File: src/rtl/instr_sequencer_if.sv
// Instruction feed handshake into the sequencer: producer drives valid/instr, sequencer returns ready.
interface instr_sequencer_if;
    logic        in_valid;
    logic        in_ready;
    logic [37:0] in_instr;

    modport master (output in_valid, output in_instr, input in_ready);
    modport slave  (input in_valid, input in_instr, output in_ready);
endinterface

File: src/rtl/instr_sequencer.sv
// Buffers packed instructions and issues one per cycle to the processor from registered controls, NOP otherwise.
// Pop-to-output latency is one edge; in_ready drops only when the FIFO holds DEPTH entries.
module instr_sequencer #(
    parameter int DEPTH   = 4,
    parameter int NOP_REG = 31
) (
    input  logic                     clk,
    input  logic                     rst,
    instr_sequencer_if.slave         in_bus,
    input  logic                     run,
    output logic                     mode,
    output logic [2:0]               F,
    output logic [4:0]               read_addr1,
    output logic [4:0]               read_addr2,
    output logic [4:0]               dest_addr,
    output logic [4:0]               store_addr,
    output logic [31:0]              store_data,
    output logic                     issue_valid,
    output logic [$clog2(DEPTH):0]   fifo_count,
    output logic [15:0]              issue_count
);
    localparam int AW = $clog2(DEPTH);
    localparam logic [AW:0] FULL_CNT = (AW+1)'(DEPTH);

    typedef struct packed {
        logic        mode;
        logic [2:0]  f;
        logic [4:0]  read_addr1;
        logic [4:0]  read_addr2;
        logic [4:0]  dest_addr;
        logic [4:0]  store_addr;
        logic [31:0] store_data;
    } ctrl_t;

    localparam ctrl_t NOP = '{mode: 1'b0, f: 3'd0, read_addr1: 5'd0, read_addr2: 5'd0,
                              dest_addr: 5'(NOP_REG), store_addr: 5'd0, store_data: 32'd0};

    typedef enum logic {IDLE, ISSUE} state_t;

    logic [37:0]   mem [DEPTH];
    logic [AW-1:0] wr_ptr;
    logic [AW-1:0] rd_ptr;
    logic [37:0]   head;
    logic          push;
    logic          pop;
    state_t        state;
    ctrl_t         ctrl_d;
    ctrl_t         ctrl_q;

    // Ready looks only at the registered count, so a full FIFO refuses a push even while popping.
    assign in_bus.in_ready = (fifo_count < FULL_CNT);
    assign push            = in_bus.in_valid & in_bus.in_ready;
    assign pop             = (state == ISSUE);

    // State is a pure function of registered occupancy and the sampled run level.
    always_comb begin
        state = IDLE;
        if (run && (fifo_count != '0))
            state = ISSUE;
    end

    always_ff @(posedge clk) begin
        if (push)
            mem[wr_ptr] <= in_bus.in_instr;
    end

    always_ff @(posedge clk or posedge rst) begin
        if (rst) begin
            wr_ptr     <= '0;
            rd_ptr     <= '0;
            fifo_count <= '0;
        end else begin
            if (push)
                wr_ptr <= wr_ptr + 1'b1;
            if (pop)
                rd_ptr <= rd_ptr + 1'b1;
            case ({push, pop})
                2'b10:   fifo_count <= fifo_count + 1'b1;
                2'b01:   fifo_count <= fifo_count - 1'b1;
                default: fifo_count <= fifo_count;
            endcase
        end
    end

    always_comb begin
        head   = mem[rd_ptr];
        ctrl_d = NOP;
        if (state == ISSUE) begin
            ctrl_d = '0;
            if (head[37]) begin
                ctrl_d.mode       = 1'b1;
                ctrl_d.store_addr = head[36:32];
                ctrl_d.store_data = head[31:0];
            end else begin
                ctrl_d.f          = head[17:15];
                ctrl_d.read_addr1 = head[14:10];
                ctrl_d.read_addr2 = head[9:5];
                ctrl_d.dest_addr  = head[4:0];
            end
        end
    end

    always_ff @(posedge clk or posedge rst) begin
        if (rst) begin
            ctrl_q      <= NOP;
            issue_valid <= 1'b0;
            issue_count <= 16'd0;
        end else begin
            ctrl_q      <= ctrl_d;
            issue_valid <= pop;
            if (pop)
                issue_count <= issue_count + 16'd1;
        end
    end

    assign mode       = ctrl_q.mode;
    assign F          = ctrl_q.f;
    assign read_addr1 = ctrl_q.read_addr1;
    assign read_addr2 = ctrl_q.read_addr2;
    assign dest_addr  = ctrl_q.dest_addr;
    assign store_addr = ctrl_q.store_addr;
    assign store_data = ctrl_q.store_data;
endmodule

File: src/flat_wrapper.sv
// flat-port wrapper written by rule: the top's interface ports become plain ports
module instr_sequencer_flat 
#(
    parameter int DEPTH   = 4,
    parameter int NOP_REG = 31
)
  (clk, rst, run, mode, F, read_addr1, read_addr2, dest_addr, store_addr, store_data, issue_valid, fifo_count, issue_count, in_bus_in_valid, in_bus_in_instr, in_bus_in_ready);
  instr_sequencer_if in_bus_i ();
  input  logic clk;
  input  logic rst;
  input  logic run;
  output logic mode;
  output logic [2:0] F;
  output logic [4:0] read_addr1;
  output logic [4:0] read_addr2;
  output logic [4:0] dest_addr;
  output logic [4:0] store_addr;
  output logic [31:0] store_data;
  output logic issue_valid;
  output logic [$clog2(DEPTH):0] fifo_count;
  output logic [15:0] issue_count;
  input wire logic [$bits(in_bus_i.in_valid)-1:0] in_bus_in_valid;
  input wire logic [$bits(in_bus_i.in_instr)-1:0] in_bus_in_instr;
  output wire logic [$bits(in_bus_i.in_ready)-1:0] in_bus_in_ready;
  assign in_bus_i.in_valid = in_bus_in_valid;
  assign in_bus_i.in_instr = in_bus_in_instr;
  assign in_bus_in_ready = in_bus_i.in_ready;
  instr_sequencer #(.DEPTH(DEPTH), .NOP_REG(NOP_REG)) u_core (.clk(clk), .rst(rst), .in_bus(in_bus_i), .run(run), .mode(mode), .F(F), .read_addr1(read_addr1), .read_addr2(read_addr2), .dest_addr(dest_addr), .store_addr(store_addr), .store_data(store_data), .issue_valid(issue_valid), .fifo_count(fifo_count), .issue_count(issue_count));
endmodule
File: config.mk
export PLATFORM = ihp-sg13g2
export DESIGN_NAME = instr_sequencer_flat
export DESIGN_NICKNAME = d
export VERILOG_FILES = /design/src/rtl/instr_sequencer_if.sv /design/src/rtl/instr_sequencer.sv /design/src/flat_wrapper.sv
export SDC_FILE = /design/constraint.sdc
export NUM_CORES = 1
export LEC_CHECK = 0
export BUFFER_PORTS_ARGS = -buffer_cell sg13g2_buf_2
export CORE_ASPECT_RATIO = 1.5
export CORE_MARGIN = 20
export CORE_UTILIZATION = 57
export DETAILED_ROUTE_END_ITERATION = 6
export PLACE_DENSITY_LB_ADDON = 0.05
export SLEW_MARGIN = 20
export SYNTH_ARGS = -nofsm -noshare
export SYNTH_HDL_FRONTEND = slang
export SYNTH_SLANG_ARGS = --single-unit
export TNS_END_PERCENT = 20
File: constraint.sdc
create_clock -name clk -period 2.6 [get_ports clk]
set_input_delay 0.39 -clock clk [delete_from_list [all_inputs] [get_ports clk]]
set_output_delay 0.39 -clock clk [all_outputs]
set_load 0.01 [all_outputs]
==> results.md, run 1 <==
* Comb pwr share at 0.218
* Synth top area share at 0.6543
* Setup Fix Bufs, Post-CTS at 0
* Final nets at 970
* Drt pass-1 iters at 4
* Peak VDD IR at 0.01124 V
* Die Ht at 253.8 um
* Share of layout cells above drive strength 1 at 0.1787
* Remaining Overflow, GRT at 0
* Post-route DRC at 0
* Critical path class: flop to flop
* Vias in the first global route at 5989
* Vias after detailed routing at 5269
* P&R area growth vs syn at 21.84%
* Hold Startpoint: u_core.issue_count[15]
* Diodes inserted at 0
* Top post-synthesis cells by area: dfrbpq_1 (65%), mux2_1 (16%), mux4_1 (8.3%)
* Antenna-violating nets left at 0
* Later-pin clock latency in the skew report at 0.28 ns
* Worst setup SP type: flop
* Commonest non-fill, non-tap cell in the layout: dfrbpq_1
* TritonCTS Buffers at 38
* Core area at 29540 um^2
* RePlAce Congestion at 0.5425
* Endpoints failing hold at 0
* DR vias/cell at 5.672
* Hold Path Class: flop to flop
* Post-synth top flop: dfrbpq_1
* Std-Cell Rows at 55
* Initial Util at 0.5881
* Total power at 0.01367 W
* Worst-path clk slew at 0.03 ns
* Maximum Capacitance Violations at 0
* CTS Sinks at 232
* DR WL/cell at 30.61 um
* Final HPWL DP at 21.17 mm
* Power Density at 645.7 nW/um^2
* Synth Warn # at 1
* Final Cycle Share at 0.6211
* Crit path launch: u_core.rd_ptr[0]
* Setup_tns at 0 ns
* Sw Share at 0.1993
* Slew @ Worst Pin at 0.4552 ns
* Register area share after synthesis at 0.6543
* Die Area at 46330 um^2
* CTS Buffer Depth at 3
* Final setup violation count at 0
* CTS tree: done
* Max-slew violation count at 0
* Final Routed Wirelength at 28.44 mm
* Worst Path Required at 2.77 ns
* Cell count after synthesis at 600
* Clock network power share at 0.222
* Post-Syn Area at 17370 um^2
* Worst-path fanout max at 7
* Worst R2R Path Depth at 5
* Worst Skew at 0.005736 ns
* Pin count of the biggest net entering global routing at 9
* Most frequent cells in the layout: dfrbpq_1 (232), tiehi (152), mux2_1 (150)
* TAP cells at 0
* Syn_area_per_cell at 28.95 um^2
* Leak at 688.2 nW
* Max transition margin at 0.8184
* CP Capture Type: flop
* RSZ-0062 raised after global routing: no
* First-pass GRT wire length at 44.27 mm
* Outcome: complete, no violations
* Post-CTS resize count at 0
* CTS H-tree depth at 3
* Final design utilization at 0.7165
* Initial antenna violation count at 0
* Post-CTS Hold Buffers at 0
* Buffers on Ports at 118
* 1st-iter DRT viols at 204
* Synth cell types at 28
* Clock root cell: buf_8
* Fmax at 619.2 MHz
* R2R Path Start: u_core.rd_ptr[0]
* Seq pwr share at 0.559
* WP data arrival at 1.78 ns
* Internal power at 0.01094 W
* Pins over their fanout limit at 0
* Hold depth at 1
* Psw at 0.002724 W
* I/O Pins at 119
* Tot GR Track Use at 0.08253
* Post-layout min period at 1.615 ns
* Die Wd at 182.5 um
* Post-synth top area cell: dfrbpq_1
* Synthesis-stage register bit count at 232
[metal layers]
| metal | wire length [um] | track usage |
|---|---|---|
| Metal4 | 90 | 0 |
| Metal2 | 15580 | 0.2064 |
| Metal5 | 0 | 0 |
| Metal3 | 12770 | 0.1317 |
[power by group through the flow]
stage / Clock, W / Sequential (W) / Combinational (W)
3_5_place_dp: 0 / 0.00768 / 0.00299
3_3_place_gp: 0 / 0.00762 / 0.00295
4_1_cts: 0.00307 / 0.00766 / 0.00303
2_1_floorplan: 0 / 0.00754 / 0.00222
6_report: 0.00304 / 0.00764 / 0.00298
5_1_grt: 0.00320 / 0.00776 / 0.00324
[logic make-up (layout without fill, tap and decap cells)]
family / count (synthesis) / after routing / share of synthesized area
XOR/XNOR: 21 / 21 / 0.01755
AO/OA/AOI/OAI: 11 / 11 / 0.006160
AND/OR/NAND/NOR: 93 / 93 / 0.05024
multiplexers: 188 / 188 / 0.2400
other: 1 / 152 / 0.0004178
flip-flops: 232 / 232 / 0.6543
buffers and inverters: 54 / 232 / 0.03133
[per-stage QoR]
step | setup slack [ns] | hold slack [ns] | cell area (um^2) | cells
after floorplan | 0.6142 | 0.2784 | 18470 | 751
after detailed placement | 0.8437 | 0.2852 | 19500 | 888
after global placement | 0.9187 | 0.2776 | 19500 | 888
after global routing | 0.8575 | 0.2835 | 21170 | 929
after CTS | 0.9594 | 0.2791 | 21170 | 929
final | 0.9851 | 0.2856 | 21170 | 929
[final timing paths]
kind,slack [ns],endpoint
max,0.99,u_core.store_data[20]
min,0.29,u_core.issue_count[15]
max reg2reg,0.99,u_core.store_data[20]
min reg2reg,0.29,u_core.issue_count[15]
max in group asynchronous,1.52,u_core.read_addr1[1]
min in group asynchronous,0.53,u_core.issue_count[15]
[cell usage after synthesis (2+ instances only)]
| cell | n |
|---|---|
| buf_4 | 8 |
| nor2_1 | 5 |
| buf_2 | 13 |
| nand2_1 | 8 |
| buf_8 | 6 |
| nand4_1 | 5 |
| nand2b_1 | 3 |
| inv_1 | 15 |
| and2_1 | 53 |
| xnor2_1 | 18 |
| nor3_1 | 4 |
| mux4_1 | 38 |
| a21oi_1 | 5 |
| mux2_1 | 150 |
| o21ai_1 | 4 |
| nand3_1 | 8 |
| nand3b_1 | 2 |
| xor2_1 | 3 |
| buf_1 | 11 |
| nor3_2 | 2 |
| dfrbpq_1 | 232 |
[registers in the layout (all words and copies together), names as in the netlist]
register	cells
u_core.mem	152
u_core.store_data	32
u_core.issue_count	16
u_core.dest_addr	5
u_core.read_addr1	5
u_core.read_addr2	5
u_core.store_addr	5
u_core.F	3
u_core.fifo_count	3
u_core.rd_ptr	2
u_core.wr_ptr	2
u_core.issue_valid	1
u_core.mode	1
[area by class of cell]
cell class	instances	area, um^2
Clock buffer	41	1664
Fill cell	1197	8373
Inverter	16	88.91
Multi-Input combinational cell	313	5454
Sequential cell	232	11370
Tie cell	152	1103
Timing Repair Buffer	175	1490
[critical path, cell delays in order (launching register included)]
cell	delay, ns
dfrbpq_1	0.26
buf_1	0.25
buf_1	0.28
buf_1	0.32
mux4_1	0.31
and2_1	0.08
(Power assumes the default switching activity.)
==> inputs of run 2 (changes only) <==
- CORE_UTILIZATION: 57 -> 52
- clock period: 2.6 -> 1.4 ns (I/O delays scaled with it)
==> run 2 against run 1 <==
Compared with the run above:
- setup slack lost 0.83 ns
- hold slack got worse by 0.18 ns
- global-route usage down 0.54 points
- final cell count up 1.9%
- combinational power is 93% higher
- core utilization down 5.8 points
- via count increased by 0.89%
- power grew 87%
- design area rose by 1.5%
- clock skew up 0.0059 ns
- die area rose by 7.8%
- flip-flop and latch count unchanged
- largest cell class unchanged
==> results.md, run 2 (synthesis results as in run 1) <==
* Later-pin clock latency in the skew report at 0.29 ns
* Critical path class: flop to flop
* Final Cycle Share at 0.8885
* P&R area growth vs syn at 23.69%
* First-pass GRT wire length at 44.33 mm
* Setup_tns at 0 ns
* Top cell family by delay on the critical path: simple AND/OR/NAND/NOR gates
* Final worst setup slack at 0.1561 ns
* Max incr delay on CP at 0.23 ns
* Post-layout min period at 1.244 ns
* Outcome: complete, no violations
* Final HPWL DP at 21.45 mm
* Most frequent cells in the layout: dfrbpq_1 (232), tiehi (152), mux2_1 (150)
* CP Capture Type: flop
* RePlAce Congestion at 0.5229
* DR WL/cell at 30.12 um
* Crit path buffers/inverters at 2
* Fmax at 803.9 MHz
* Remaining Overflow, GRT at 0
* Power Density at 1188 nW/um^2
* Tot GR Track Use at 0.07712
* RSZ-0062 raised after global routing: no
* CTS H-tree depth at 3
* Crit-path cells: nor3_1 -> nand2b_1 -> nor2_1 -> buf_2 -> buf_2 -> and2_1
* Initial Util at 0.5325
* Critical path's slowest cell: dfrbpq_1
* Share of layout cells above drive strength 1 at 0.2133
* Largest Register: u_core.mem
* Commonest non-fill, non-tap cell in the layout: dfrbpq_1
* CTS Buffer Depth at 3
* Pin count of the biggest net entering global routing at 9
* Clock root cell: buf_8
* Endpoints failing hold at 0
* Std-Cell Rows at 58
* Maximum Capacitance Violations at 0
* Post-route DRC at 0
* Peak VDD IR at 0.01829 V
* Die Area at 49930 um^2
* Worst Path Required at 1.57 ns
* Slew @ Worst Pin at 0.2974 ns
* Final nets at 988
* TritonCTS Buffers at 38
* TAP cells at 0
* Pins over their fanout limit at 0
* Diodes inserted at 0
* Final setup violation count at 0
* I/O Pins at 119
* Core area at 32620 um^2
* Die Wd at 189.2 um
* Max transition margin at 0.8814
* Layout fillers at 1429
* Number of flip-flops in the largest register at 152
* Worst-path fanout max at 8
* Die Ht at 263.9 um
* Vias after detailed routing at 5316
* CTS Sinks at 232
* Post-CTS Hold Buffers at 0
* Vias in the first global route at 6115
* CTS tree: done
* Max-slew violation count at 0
* Hold Path Class: input pin to flop
* Most used cell, CP: buf_2
* Pre-CTS setup slack at 0.1290 ns
* Worst setup SP type: flop
* Final Routed Wirelength at 28.52 mm
* DR vias/cell at 5.614
* Initial antenna violation count at 0
* Worst-path clk slew at 0.02 ns
* Leak at 867.6 nW
* WP data arrival at 1.42 ns
* 1st-iter DRT viols at 165
* Antenna-violating nets left at 0
* Setup Fix Bufs, Post-CTS at 0
* Drt pass-1 iters at 4
* Post-CTS resize count at 0
* Buffers on Ports at 118
* Worst Skew at 0.01163 ns
## run 2: power by group
part	internal (W)	switching (W)
clock	0.00378	0.00188
sequential	0.0132	0.000962
combinational	0.00353	0.00222
## run 2: area by class of cell
cell class	instances	area, um^2	share of cell area
sequential	232	11370	0.5290
multi-input combinational	313	5454	0.2538
timing repair buffer	193	1809	0.08419
clock buffer	41	1664	0.07744
tie	152	1103	0.05134
inverter	16	90.72	0.004222
## run 2: final timing paths
check / from / to / slack (ns) / depth (start not counted)
max reg2reg: u_core.fifo_count[2] / u_core.store_data[16] / 0.16 / 6
max in group asynchronous: rst / u_core.read_addr1[1] / 0.65 / 5
max: u_core.fifo_count[2] / u_core.store_data[16] / 0.16 / 6
min reg2reg: u_core.issue_count[15] / u_core.issue_count[15] / 0.28 / 1
min in group asynchronous: rst / u_core.issue_count[13] / 0.20 / 2
min: in_bus_in_instr[37] / u_core.mem[2][37] / 0.10 / 3
## run 2: metal layers
metal   share of wire  vias to the layer above  track usage  routed length (um)
Metal4         0.0056                        0            0                 160
Metal5              0                        -            0                   0
Metal2           0.55                     2391       0.1916               15590
Metal1              -                     2899            -                   -
Metal3           0.45                       26       0.1244               12760
## run 2: worst reg2reg max path, stage by stage (launching register included)
cell	delay (ns)
dfrbpq_1	0.23
nor3_1	0.10
nand2b_1	0.21
nor2_1	0.16
buf_2	0.16
buf_2	0.15
and2_1	0.11
## run 2: metrics by stage
stage	power (W)	instance area (um^2)	utilization	std cells	hold slack (ns)
after global routing	0.02659	21490	0.6586	947	0.07773
after floorplan	0.01813	18470	-	751	0.2784
after global placement	0.01982	19820	0.6074	905	0.2760
after detailed placement	0.02003	19820	0.6076	906	0.2754
final	0.02553	21490	0.6586	947	0.1026
after CTS	0.02575	21490	0.6586	947	0.09672
